$ cat config.mk
export PLATFORM = asap7
export DESIGN_NAME = nrs_sched_tx
export DESIGN_NICKNAME = d
export VERILOG_FILES = /design/src/rtl/nrs_sched_tx.sv
export SDC_FILE = /design/constraint.sdc
export NUM_CORES = 1
export LEC_CHECK = 0
export ABC_AREA = 1
export BUFFER_PORTS_ARGS = -buffer_cell BUFx2_ASAP7_75t_R
export CAP_MARGIN = 40
export CORE_MARGIN = 1.5
export CORE_UTILIZATION = 44
export CORNER = BC
export CTS_BUF_LIST = BUFx8_ASAP7_75t_R
export CTS_CLUSTER_SIZE = 8
export DETAILED_ROUTE_END_ITERATION = 7
export GPL_TIMING_DRIVEN = 0
export PLACE_DENSITY = 0.76
export SYNTH_ARGS = -nofsm -noshare
export SYNTH_HDL_FRONTEND = slang
export SYNTH_SLANG_ARGS = --single-unit
$ cat constraint.sdc
# times in ps, capacitances in fF
create_clock -name clk -period 360 [get_ports clk]
set_input_delay 72 -clock clk [delete_from_list [all_inputs] [get_ports clk]]
set_output_delay 72 -clock clk [all_outputs]
set_load 2 [all_outputs]
$ cat src/rtl/nrs_sched_tx.sv
// nrs_sched_tx: NB-IoT NRS scheduler. Reduces N_cell_ID to v_shift = N_cell_ID mod 6, then walks a 14x12 subframe flagging NRS pilots.
// Optional macro NRS_PORT1_EN adds input ant_port, which selects the antenna-port-1 pilot offsets.
module nrs_sched_tx (
    input  logic       clk,
    input  logic       rst,
    input  logic       cell_id_vld,
    input  logic [8:0] N_cell_ID,
    input  logic       sf_start,
    input  logic       nrs_en,
`ifdef NRS_PORT1_EN
    input  logic       ant_port,
`endif
    input  logic       out_ready,
    output logic       out_valid,
    output logic [3:0] sym_idx,
    output logic [3:0] sc_idx,
    output logic       is_nrs,
    output logic [2:0] nrs_addr,
    output logic [2:0] v_shift,
    output logic       vs_rdy,
    output logic       sf_done,
    output logic       req_err
);

    typedef enum logic [1:0] {S_IDLE, S_CALC, S_READY, S_RUN} state_t;

    state_t     r_state;
    state_t     w_state_nxt;
    logic [8:0] r_rem;
    logic [2:0] r_step;
    logic       r_nrs_en;
    logic       r_out_valid;
    logic       r_is_nrs;
    logic       r_vs_rdy;
    logic       r_sf_done;
    logic       r_req_err;
    logic [3:0] r_sym;
    logic [3:0] r_sc;
    logic [2:0] r_nrs_addr;
    logic [2:0] r_v_shift;

    logic       w_hs;
    logic       w_last;
    logic       w_cid_ok;
    logic       w_sf_ok;
    logic       w_err;
    logic [8:0] w_sub;
    logic [8:0] w_rem_nxt;
    logic [3:0] w_sym_nxt;
    logic [3:0] w_sc_nxt;
    logic       w_en_nxt;
    logic       w_port_nxt;
    logic [3:0] w_off_a;
    logic [3:0] w_off_b;
    logic [3:0] w_off;
    logic       w_pilot;
    logic [2:0] w_addr;

    assign w_hs     = (r_state == S_RUN) && r_out_valid && out_ready;
    assign w_last   = (r_sym == 4'd13) && (r_sc == 4'd11);
    assign w_cid_ok = cell_id_vld && ((r_state == S_IDLE) || (r_state == S_READY));
    // A simultaneous cell_id_vld takes priority, so sf_start is dropped.
    assign w_sf_ok  = sf_start && (r_state == S_READY) && !cell_id_vld;
    assign w_err    = (cell_id_vld && !w_cid_ok) || (sf_start && !w_sf_ok);

    // Step k subtracts 384 >> k: 384, 192, 96, 48, 24, 12, 6.
    assign w_sub     = 9'd384 >> r_step;
    assign w_rem_nxt = (r_rem >= w_sub) ? (r_rem - w_sub) : r_rem;

    always_comb begin
        // NOTE: assigning a default before the case keeps this purely combinational (no latch).
        w_state_nxt = r_state;
        case (r_state)
            S_IDLE:  if (w_cid_ok) w_state_nxt = S_CALC;
            S_CALC:  if (r_step == 3'd6) w_state_nxt = S_READY;
            S_READY: begin
                if (w_cid_ok)     w_state_nxt = S_CALC;
                else if (w_sf_ok) w_state_nxt = S_RUN;
            end
            S_RUN:   if (w_hs && w_last) w_state_nxt = S_READY;
            default: w_state_nxt = S_IDLE;
        endcase
    end

    always_ff @(posedge clk) begin
        // NOTE: sequential state uses non-blocking assignments; reset is synchronous and active-high.
        if (rst) r_state <= S_IDLE;
        else     r_state <= w_state_nxt;
    end

    always_comb begin
        w_sym_nxt = r_sym;
        w_sc_nxt  = r_sc;
        w_en_nxt  = r_nrs_en;
        if (w_sf_ok) begin
            w_sym_nxt = 4'd0;
            w_sc_nxt  = 4'd0;
            w_en_nxt  = nrs_en;
        end else if (w_hs) begin
            if (r_sc == 4'd11) begin
                w_sc_nxt  = 4'd0;
                w_sym_nxt = w_last ? 4'd0 : (r_sym + 4'd1);
            end else begin
                w_sc_nxt  = r_sc + 4'd1;
            end
        end
    end

`ifdef NRS_PORT1_EN
    logic r_ant_port;
    always_ff @(posedge clk) begin
        if (rst)          r_ant_port <= 1'b0;
        else if (w_sf_ok) r_ant_port <= ant_port;
    end
    assign w_port_nxt = w_sf_ok ? ant_port : r_ant_port;
`else
    assign w_port_nxt = 1'b0;
`endif

    // Pilot flags are computed for the next position so that the descriptor leaves a register.
    assign w_off_a = {1'b0, r_v_shift};
    assign w_off_b = (r_v_shift >= 3'd3) ? ({1'b0, r_v_shift} - 4'd3) : ({1'b0, r_v_shift} + 4'd3);

    always_comb begin
        w_off   = w_off_a;
        w_pilot = 1'b0;
        case (w_sym_nxt)
            4'd5, 4'd12: begin
                w_off   = w_port_nxt ? w_off_b : w_off_a;
                w_pilot = w_en_nxt;
            end
            4'd6, 4'd13: begin
                w_off   = w_port_nxt ? w_off_a : w_off_b;
                w_pilot = w_en_nxt;
            end
            default: w_pilot = 1'b0;
        endcase
        w_pilot = w_pilot && ((w_sc_nxt == w_off) || (w_sc_nxt == (w_off + 4'd6)));
        w_addr  = {(w_sym_nxt >= 4'd7), ((w_sym_nxt == 4'd6) || (w_sym_nxt == 4'd13)),
                   (w_sc_nxt >= 4'd6)} & {3{w_pilot}};
    end

    always_ff @(posedge clk) begin
        if (rst) begin
            r_rem       <= '0;
            r_step      <= '0;
            r_nrs_en    <= 1'b0;
            r_out_valid <= 1'b0;
            r_is_nrs    <= 1'b0;
            r_vs_rdy    <= 1'b0;
            r_sf_done   <= 1'b0;
            r_req_err   <= 1'b0;
            r_sym       <= '0;
            r_sc        <= '0;
            r_nrs_addr  <= '0;
            r_v_shift   <= '0;
        end else begin
            r_sf_done   <= w_hs && w_last;
            r_req_err   <= w_err;
            r_out_valid <= (w_state_nxt == S_RUN);
            r_sym       <= w_sym_nxt;
            r_sc        <= w_sc_nxt;
            r_nrs_en    <= w_en_nxt;
            r_is_nrs    <= w_pilot;
            r_nrs_addr  <= w_addr;
            if (w_cid_ok) begin
                r_rem    <= N_cell_ID;
                r_step   <= '0;
                r_vs_rdy <= 1'b0;
            end else if (r_state == S_CALC) begin
                r_rem  <= w_rem_nxt;
                r_step <= r_step + 3'd1;
                if (r_step == 3'd6) begin
                    r_v_shift <= w_rem_nxt[2:0];
                    r_vs_rdy  <= 1'b1;
                end
            end
        end
    end

    assign out_valid = r_out_valid;
    assign sym_idx   = r_sym;
    assign sc_idx    = r_sc;
    assign is_nrs    = r_is_nrs;
    assign nrs_addr  = r_nrs_addr;
    assign v_shift   = r_v_shift;
    assign vs_rdy    = r_vs_rdy;
    assign sf_done   = r_sf_done;
    assign req_err   = r_req_err;

endmodule
==> metrics, run 1 <==
status=finished clean; Clk Latency, worst-skew pair=36 ps; Site Rows=35; most frequent cells after synthesis=INVx1, NOR2x1, NAND2x1; PwrDens=7600 nW/µm²; Worst Setup SP=r_step[0]; final worst-path cycle share=0.926; via/cell ratio=6.09; P_leak=30.1 nW; Max rail drop VDD=2940 µV; RSZ-0062 raised after global routing=false; min-delay src=r_rem[3]; All-Layer GR Usage=0.0589; cells after synthesis=371; top cell type's share of synthesized area=0.239; Post-CTS Setup Bufs=0; Worst EP required=388 ps; syn avg cell area=0.112 µm²; fin util=0.515; Nets=427; Worst-path clk slew=11 ps; # hold bufs at CTS=0; Starting Density=0.454; Yosys reg bits=34; Netlist Area Pre-Place=41.4 µm²; GP Congestion=0.506; Synth cell types=34; fraction of layout cells with a size suffix above 1=0.280; Arrival @ worst endpoint=362 ps; Max-Cap Viols=0; clock skew=1.47 ps; asr flop ratio synth=0; final WL=733 µm; clock sink count=34; Final HPWL DP=624 µm; WL M2=281 µm; final setup violation count=0; Max Buffers Root-to-Sink=2; sequential area share after synthesis=0.239; largest net degree at the start of global routing=12; Area growth syn-to-layout=13.5%; Post-DRT Antenna Nets=0; Slew @ Worst Pin=64.1 ps; most frequent cell after synthesis=INVx1; Final Hold Viols=0; top_reg_cell synth=DFFHQNx1; DRC viols=0; Num CTS Buffers=5; Crit. End Element=flip-flop; Final Critical Period=333 ps; IO Port Bufs=32; worst hold path type=flip-flop to flip-flop; Placed Area=45.8 µm²; CTS tree=done; DIE WIDTH=12.7 µm; relative slew slack=0.800; DR pass1 iterations=3; startpoint types=flip-flop; crit path kind=flip-flop to flip-flop; core area=91.3 µm²; die area=161 µm²; fmax=3000 MHz; die height=12.7 µm; global route total overflow=0; clock root buffer=BUFx8; M4 wire length=51 µm; setup TNS=0 ps; M3 wire len=380 µm; r2r startpoint=r_step[0]; ranking of synthesized cells by area=DFFHQNx1, NOR2x1, AOI21x1; # diodes=0; routed via count=2931; Pwr Total=0.357 mW; boundary pin count=34; Initial DRC Count=16; WL/cell=1.52 µm; critical-path maximum fanout=8; syn_nets=388; final instance area=47.0 µm²; global-route wire length before repair=1290 µm; Slew Limit Fails=0; Synth Warn #=1; CTS HTree Levels=2; area leader, netlist=DFFHQNx1; vias in the first global route=2971
state kept, by name, summed over array words and instances (netlist names):
name / flops
sf_done: 1
sym_idx: 4
sc_idx: 4
nrs_addr: 3
r_nrs_en: 1
r_rem: 9
vs_rdy: 1
v_shift: 3
is_nrs: 1
r_step: 3
req_err: 1
out_valid: 1
r_state: 2
area by class of cell:
type	count	area, µm²
Clock buffer	6	1.05
Buffer	8	0.642
Clock inverter	2	0.146
Sequential cell	34	9.91
Timing Repair Buffer	32	2.33
Multi-Input combinational cell	262	27.7
Inverter	67	3.15
Fill cell	478	44.3
Tap cell	70	2.04
path summary, 6_finish.rpt:
check	endpoint	slack [ps]	cells after the start
worst max register to register	r_rem[8]	27	15
worst min-delay path	r_rem[3]	38	1
worst min register to register	r_rem[3]	38	1
worst max-delay path	r_rem[8]	27	15
what timing repair did:
item                                   in CTS  in global routing
setup endpoints to repair                   0                  1
endpoints found under the hold margin       0                  0
gates resized for setup                     0                  1
worst max-delay path: stages, from the launching register on:
cell	delay, ps
DFFHQNx1	55
INVx2	23
AND3x1	27
AOI21x1	11
FAx1	18
INVx1	16
NAND2x1	12
AND2x2	16
OAI21x1	11
AO21x1	22
NAND2x1	14
AOI21x1	24
AO21x2	34
INVx3	16
AOI21x1	10
AOI21x1	9
logic make-up after synthesis:
family          count (synthesis)  share of synthesized area
compound gates                103                      0.274
simple gates                  150                      0.358
flops                          34                      0.239
xor+xnor                        7                     0.0274
fa+ha+maj                       2                    0.00985
buf+inv                        75                     0.0911
placed cells by master, fill, tap and decap left out, drive strengths merged, types with 3 or more instances in the layout:
| cell type | instances |
|---|---|
| INV | 69 |
| NOR2 | 57 |
| NAND2 | 47 |
| BUF | 46 |
| DFFHQN | 34 |
| AOI21 | 33 |
| AO21 | 22 |
| OAI21 | 20 |
| OA21 | 18 |
| AND2 | 14 |
| AND3 | 11 |
| XOR2 | 7 |
| NOR3 | 6 |
| NAND3 | 6 |
| AOI22 | 4 |
| OR2 | 3 |
| OR3 | 3 |
| AO22 | 3 |
layer usage:
metal	vias up	share of wire	GRT usage
M1	1255	-	-
M2	1558	0.38	0.125
M3	96	0.52	0.127
M4	22	0.070	0.0177
M5	0	0.026	0.0145
M6	0	0	0
M7	-	0	0
report_power, final:
part | switching, mW | internal, mW | total (mW) | leakage (nW)
clock network | 0.0536 | 0.0777 | 0.131 | 1.01
logic | 0.0405 | 0.0316 | 0.0721 | 23.6
registers | 0.00497 | 0.149 | 0.154 | 5.57
total | 0.0991 | 0.258 | 0.357 | 30.1
metrics by stage:
stage	hold WS [ps]	setup WS [ps]	instances
after floorplan	35.1	42.0	371
after global placement	36.2	15.2	473
after detailed placement	37.7	13.9	473
after CTS	38.0	17.6	481
after global routing	39.6	9.46	481
final	37.6	26.7	481
(Power assumes the default switching activity.)
==> inputs of run 2 (changes only) <==
- ABC_AREA: 1 -> not set
- PLACE_DENSITY: 0.76 -> 0.77
==> metrics, run 2 <==
status=finished clean; most frequent cell after synthesis=INVx1; Nets=402 (-5.9%); DRC viols=0 (unchanged); core area=86.3 µm² (-5.6%); RSZ-0062 raised after global routing=true; worst-path cell chain=BUFx3, INVx2, BUFx6f, AO21x1, NAND2x2, FAx1, OA22x2, OA211x2, OR5x1, AND4x1, OA211x2, OA22x2, OR3x2, OR2x2, NAND3x1, OA211x2; Num CTS Buffers=5 (unchanged); Layout Cells excl Fill=454 (-5.6%); final worst slack=1.25 ps (-25.4 ps); Synth cell types=38 (+12%); most frequent cells after synthesis=INVx1, DFFHQNx1, NAND2x1; WL M2=306 µm (+8.9%); M4 wire length=75 µm (+47%); worst hold path type=flip-flop to flip-flop; Netlist Area Pre-Place=39.1 µm² (-5.6%); boundary pin count=34 (unchanged); Yosys reg bits=34 (unchanged); M3 wire len=404 µm (+6.3%); Initial DRC Count=110 (+94); Worst Setup SP=r_step[0]; CTS tree=done; asr flop ratio synth=0 (unchanged); XOR/XNOR Fraction of Synth Area=0.0861 (+0.0586); Final HPWL DP=631 µm (+1.2%); worst reg-to-reg path cell count=16 (+1); Reg2Reg Setup Slack=1 ps (-25 ps); ranking of synthesized cells by area=DFFHQNx1, XNOR2x2, OA211x2; relative slew slack=0.837 (+0.0377); Crit path largest cell delay=36 ps (-19 ps); fin util=0.533 (+0.0185); Most Frequent Cell on Critical Path=OA211x2; post-place setup slack=-19.5 ps (-33.4 ps); Starting Density=0.454 (about the same); largest net degree at the start of global routing=13 (+1); PwrDens=7970 nW/µm² (+5.0%); Fill cells=459 (-4.0%); Placed Cells=437 (-7.6%); Max rail drop VDD=2780 µV (-5.3%); final setup violation count=0 (unchanged); crit-path leading delay family=compound AO/OA/AOI/OAI gates; Worst EP required=389 ps (about the same); via/cell ratio=7.04 (+16%); GP Congestion=0.545 (+7.7%); fraction of layout cells with a size suffix above 1=0.461 (+0.181); syn avg cell area=0.116 µm² (+4.3%); CP endpoint=r_rem[7]; All-Layer GR Usage=0.0647 (+0.00590); WL/cell=1.79 µm (+18%); startpoint types=flip-flop; Clk Latency, worst-skew pair=37 ps (about the same); Top Layer Used=M5; DR pass1 iterations=3 (unchanged); commonest non-fill, non-tap cell in the layout=BUFx2; P_leak=32.9 nW (+9.0%); # diodes=0 (unchanged); fmax=2790 MHz (-7.1%); cells after synthesis=336 (-9.4%); DIE WIDTH=12.4 µm (-2.2%); largest family of logic cells by synthesized area=simple AND/OR/NAND/NOR gates; Synth Warn #=1 (unchanged); Post-DRT Antenna Nets=0 (unchanged); Arrival @ worst endpoint=388 ps (+27 ps); Max Buffers Root-to-Sink=2 (unchanged); sequential area share after synthesis=0.253 (+0.0141); clock root buffer=BUFx8; Slew Limit Fails=0 (unchanged); die area=155 µm² (-4.3%); Slew @ Worst Pin=52.1 ps (-12.0 ps); adder-cell share of the synthesized area=0.0138 (+0.00393); Max-Cap Viols=0 (unchanged); vias in the first global route=2870 (-3.4%); Reg with most FFs=r_rem; final WL=813 µm (+11%); Site Rows=34 (-2.9%); CTS HTree Levels=2 (unchanged); clock sink count=34 (unchanged); Final Critical Period=359 ps (+25.4 ps); clock skew=2.07 ps (+0.591 ps); max reg flops=9 (unchanged); syn_nets=353 (-9.0%); Crit. End Element=flip-flop; worst path bufs/invs=3 (unchanged); post-synthesis compound-gate area fraction=0.226 (-0.0483); Worst-path clk slew=12 ps (about the same); RR Endpoint=r_rem[7]; routed via count=3197 (+9.1%); final instance area=46.0 µm² (-2.2%); Final Hold Viols=0 (unchanged); top cell type's share of synthesized area=0.253 (+0.0141); Critical-path top delay cell=DFFHQNx1; crit path kind=flip-flop to flip-flop; die height=12.4 µm (-2.2%); area leader, netlist=DFFHQNx1; Area growth syn-to-layout=17.5%; global-route wire length before repair=1310 µm (+1.4%); IO Port Bufs=33 (+3.1%); r2r startpoint=r_step[0]; simple-gate share of the synthesized area=0.333 (-0.0248); critical-path maximum fanout=4 (-4); Placed Area=43.8 µm² (-4.3%); commonest non-fill, non-tap cells in the layout=BUFx2, INVx1, DFFHQNx1; global route total overflow=0 (unchanged); final worst-path cycle share=0.997 (+0.0706); top_reg_cell synth=DFFHQNx1; CP Depth=16 (+1)
## run 2: cell types whose count changed in the layout (fill, tap and decap cells not counted), sizes merged, moves of 12 or more
| cell | before | now |
|---|---|---|
| NAND2 | 47 | 23 |
| BUF | 46 | 67 |
| XNOR2 | 0 | 16 |
| NOR2 | 57 | 15 |
| AOI21 | 33 | 1 |
| OR3 | 3 | 21 |
| INV | 69 | 46 |
| OA211 | 2 | 19 |
| AND3 | 11 | 23 |
| OAI21 | 20 | 6 |
## run 2: through the flow
step                setup TNS (ps)  total power, mW  hold slack, ps
floorplan                   -0.397            0.226            46.4
global placement             -76.9            0.237            46.2
detailed placement           -99.6            0.237            47.3
CTS                              0            0.363            47.9
global route                 -41.9            0.374            49.5
finish                           0            0.367            47.7
## run 2: power by group
part | switching, mW | internal (mW)
sequential | 0.00452 | 0.149
clock | 0.0607 | 0.0679
combinational | 0.0401 | 0.0444
## run 2: worst register-to-register path, stage by stage (launching register included)
cell and delay (ps):
DFFHQNx1 36, BUFx3 17, INVx2 7, BUFx6f 13
AO21x1 19, NAND2x2 11, FAx1 21, OA22x2 26
OA211x2 25, OR5x1 30, AND4x1 18, OA211x2 24
OA22x2 24, OR3x2 30, OR2x2 21, NAND3x1 9
OA211x2 20
## run 2: kinds of logic (layout without fill, tap and decap cells)
group | after synthesis | after routing
AND/OR/NAND/NOR | 137 | 137
AO/OA/AOI/OAI | 78 | 78
buffers and inverters | 63 | 113
flip-flops | 34 | 34
XOR/XNOR | 21 | 21
adder cells (fa/ha/maj) | 3 | 3
## run 2: routing by layer
metal | GRT usage | vias to the layer above
M7 | 0 | -
M6 | 0 | 0
M5 | 0.0205 | 0
M4 | 0.0147 | 26
M3 | 0.131 | 180
M2 | 0.147 | 1727
M1 | - | 1264
## run 2: repair_timing
action	4_1_cts	5_1_grt
gates resized for setup	2	5
setup endpoints to repair	7	7
pin swaps	7	16
setup buffers	4	5
hold buffers	0	0
## run 2: final cells by class
cell class | instances | area [µm²] | area share
Buffer | 20 | 1.76 | 0.0384
Clock buffer | 5 | 0.875 | 0.0190
Clock inverter | 3 | 0.248 | 0.00539
Inverter | 43 | 1.92 | 0.0418
Multi-Input combinational cell | 239 | 26.1 | 0.567
Sequential cell | 34 | 9.91 | 0.216
Tap cell | 68 | 1.98 | 0.0431
Timing Repair Buffer | 42 | 3.19 | 0.0694
## run 2: worst min path at each step
stage / startpoint / end / slack (ps) / cells past startpoint
floorplan: sym_idx[1] / sf_done / 46 / 1
detailed placement: vs_rdy / vs_rdy / 47 / 2
finish: vs_rdy / vs_rdy / 48 / 2
global placement: vs_rdy / vs_rdy / 46 / 2
global route: vs_rdy / vs_rdy / 50 / 2
CTS: vs_rdy / vs_rdy / 48 / 2
==> inputs of run 3 (changes only) <==
- ABC_AREA: not set -> 1
- BUFFER_PORTS_ARGS: -buffer_cell BUFx2_ASAP7_75t_R -> not set
- DONT_BUFFER_PORTS: not set -> 1
- PLACE_DENSITY: 0.77 -> 0.73
- clock period: 360 -> 425 ps (I/O delays scaled with it)
==> metrics, run 3 (synthesized netlist as in run 1, its figures left out) <==
Worst-path clk slew=12 ps (about the same); fraction of layout cells with a size suffix above 1=0.216 (-0.245); Sequential Power Share=0.431 (+0.012); r2r startpoint=r_step[0]; IO Port Bufs=0 (-100%); area of the multi-input gates=27.7 µm² (+6.3%); largest net degree at the start of global routing=12 (-1); RSZ-0062 raised after global routing=false; commonest non-fill, non-tap cell in the layout=INVx1; global route total overflow=0 (unchanged); Final HPWL DP=628 µm (-0.55%); CTS HTree Levels=2 (unchanged); Max-Cap Viols=0 (unchanged); clock sink count=34 (unchanged); vias in the first global route=2770 (-3.5%); Site Rows=35 (+2.9%); WL/cell=1.68 µm (-6.3%); RR Endpoint=r_rem[8]; Post-DRT Antenna Nets=0 (unchanged); Top Layer Used=M5; worst reg-to-reg path cell count=15 (-1); min-delay src=r_rem[3]; Crit. End Element=flip-flop; All-Layer GR Usage=0.0576 (-0.00713); relative slew slack=0.811 (-0.0259); Most Frequent Cell on Critical Path=AOI21x1; die area=161 µm² (+4.5%); GP Congestion=0.526 (-3.4%); global-route wire length before repair=1240 µm (-5.6%); # hold bufs at CTS=0 (unchanged); Reg2Reg Setup Slack=80 ps (+79 ps); Worst Hold Path Cells=1 (-1); status=finished clean; critical-path maximum fanout=8 (+4); crit-path leading delay family=compound AO/OA/AOI/OAI gates; commonest non-fill, non-tap cells in the layout=INVx1, NOR2x1, NAND2x1; DIE WIDTH=12.7 µm (+2.2%); Slew Limit Fails=0 (unchanged); # diodes=0 (unchanged); fmax=2900 MHz (+4.0%); boundary pin count=34 (unchanged); final setup violation count=0 (unchanged); FF+latch area=9.91 µm² (unchanged); worst-path cell chain=INVx1, AND3x1, AOI21x1, FAx1, INVx1, NAND2x1, AND2x2, OAI21x1, AO21x1, NAND2x1, AOI21x1, AO21x2, INVx3, AOI21x1, AOI21x1; worst path bufs/invs=3 (unchanged); core area=91.3 µm² (+5.9%); Initial DRC Count=39 (-65%); Max Buffers Root-to-Sink=2 (unchanged); Hold Path Sink=r_rem[3]; via/cell ratio=6.53 (-7.3%); Reg with most FFs=r_rem; final WL=753 µm (-7.4%); clock skew=1.75 ps (-0.318 ps); Area growth syn-to-layout=7.81%; DRC viols=0 (unchanged); M3 wire len=392 µm (-3.0%); setup TNS=0 ps (unchanged); M4 wire length=70 µm (-6.7%); Clk Latency, worst-skew pair=36 ps (about the same); routed via count=2932 (-8.3%); P_leak=28.3 nW (-14%); crit path kind=flip-flop to flip-flop; fin util=0.489 (-0.0442); worst hold path type=flip-flop to flip-flop; Arrival @ worst endpoint=374 ps (-15 ps); Crit path largest cell delay=53 ps (+17 ps); PwrDens=6750 nW/µm² (-15%); Fill cells=477 (+3.9%); Worst EP required=454 ps (+64 ps); clock root buffer=BUFx8; PostCTS Resize Cnt=0 (-2); Gate power share=0.192 (-0.039); CTS tree=done; die height=12.7 µm (+2.2%); DR pass1 iterations=4 (+1); Nets=395 (-1.7%); Max rail drop VDD=2030 µV (-27%); startpoint types=flip-flop; Psw=0.0851 mW (-19%); final worst-path cycle share=0.812 (-0.185); Clock Power Share=0.377 (+0.026); Pint=0.216 mW (-17%); Slew @ Worst Pin=60.3 ps (+8.29 ps); Sw Share=0.282 (-0.00488); Starting Density=0.454 (about the same); max reg flops=9 (unchanged); Num CTS Buffers=5 (unchanged); Final Hold Viols=0 (unchanged); WL M2=266 µm (-13%); Critical-path top delay cell=DFFHQNx1; Post-CTS Setup Bufs=0 (-4); Final Critical Period=345 ps (-13.8 ps)
==> run 3: through the flow <==
step / power [mW] / worst slack [ps] / hold WS, ps / instances / area, µm²
final: 0.301 / 80.0 / 36.4 / 449 / 44.7
after detailed placement: 0.191 / 77.8 / 36.5 / 441 / 43.5
after CTS: 0.302 / 80.8 / 36.8 / 449 / 44.7
after global routing: 0.308 / 66.7 / 37.7 / 449 / 44.7
after floorplan: 0.186 / 107 / 35.1 / 371 / 41.4
after global placement: 0.191 / 78.3 / 36.2 / 441 / 43.5
==> run 3: cell type report <==
cell class | count | share of cell area
Buffer | 8 | 0.0144
Clock buffer | 6 | 0.0235
Clock inverter | 2 | 0.00326
Inverter | 67 | 0.0702
Multi-Input combinational cell | 262 | 0.621
Sequential cell | 34 | 0.222
Tap cell | 70 | 0.0457
==> run 3: routing by layer <==
metal | vias to the layer above | global-route usage
M7 | - | 0
M6 | 0 | 0
M5 | 0 | 0.0170
M4 | 20 | 0.0233
M3 | 121 | 0.124
M2 | 1600 | 0.115
M1 | 1191 | -
==> run 3: worst max-delay path by stage <==
stage          startpoint  endpoint  slack (ps)  cells after the start
6_report        r_step[0]  r_rem[8]          80                     15
3_5_place_dp    r_step[0]  r_rem[7]          78                     15
5_1_grt         r_step[0]  r_rem[8]          67                     15
2_1_floorplan   r_step[0]  r_rem[7]         107                     15
3_3_place_gp    r_step[0]  r_rem[6]          78                     15
4_1_cts         r_step[0]  r_rem[8]          81                     15
==> run 3: power groups by stage <==
stage | clock network (mW) | logic [mW] | registers, mW
after CTS | 0.114 | 0.0577 | 0.130
final | 0.114 | 0.0578 | 0.130
after detailed placement | 0 | 0.0575 | 0.134
after global placement | 0 | 0.0571 | 0.134
after floorplan | 0 | 0.0530 | 0.133
after global routing | 0.117 | 0.0602 | 0.130
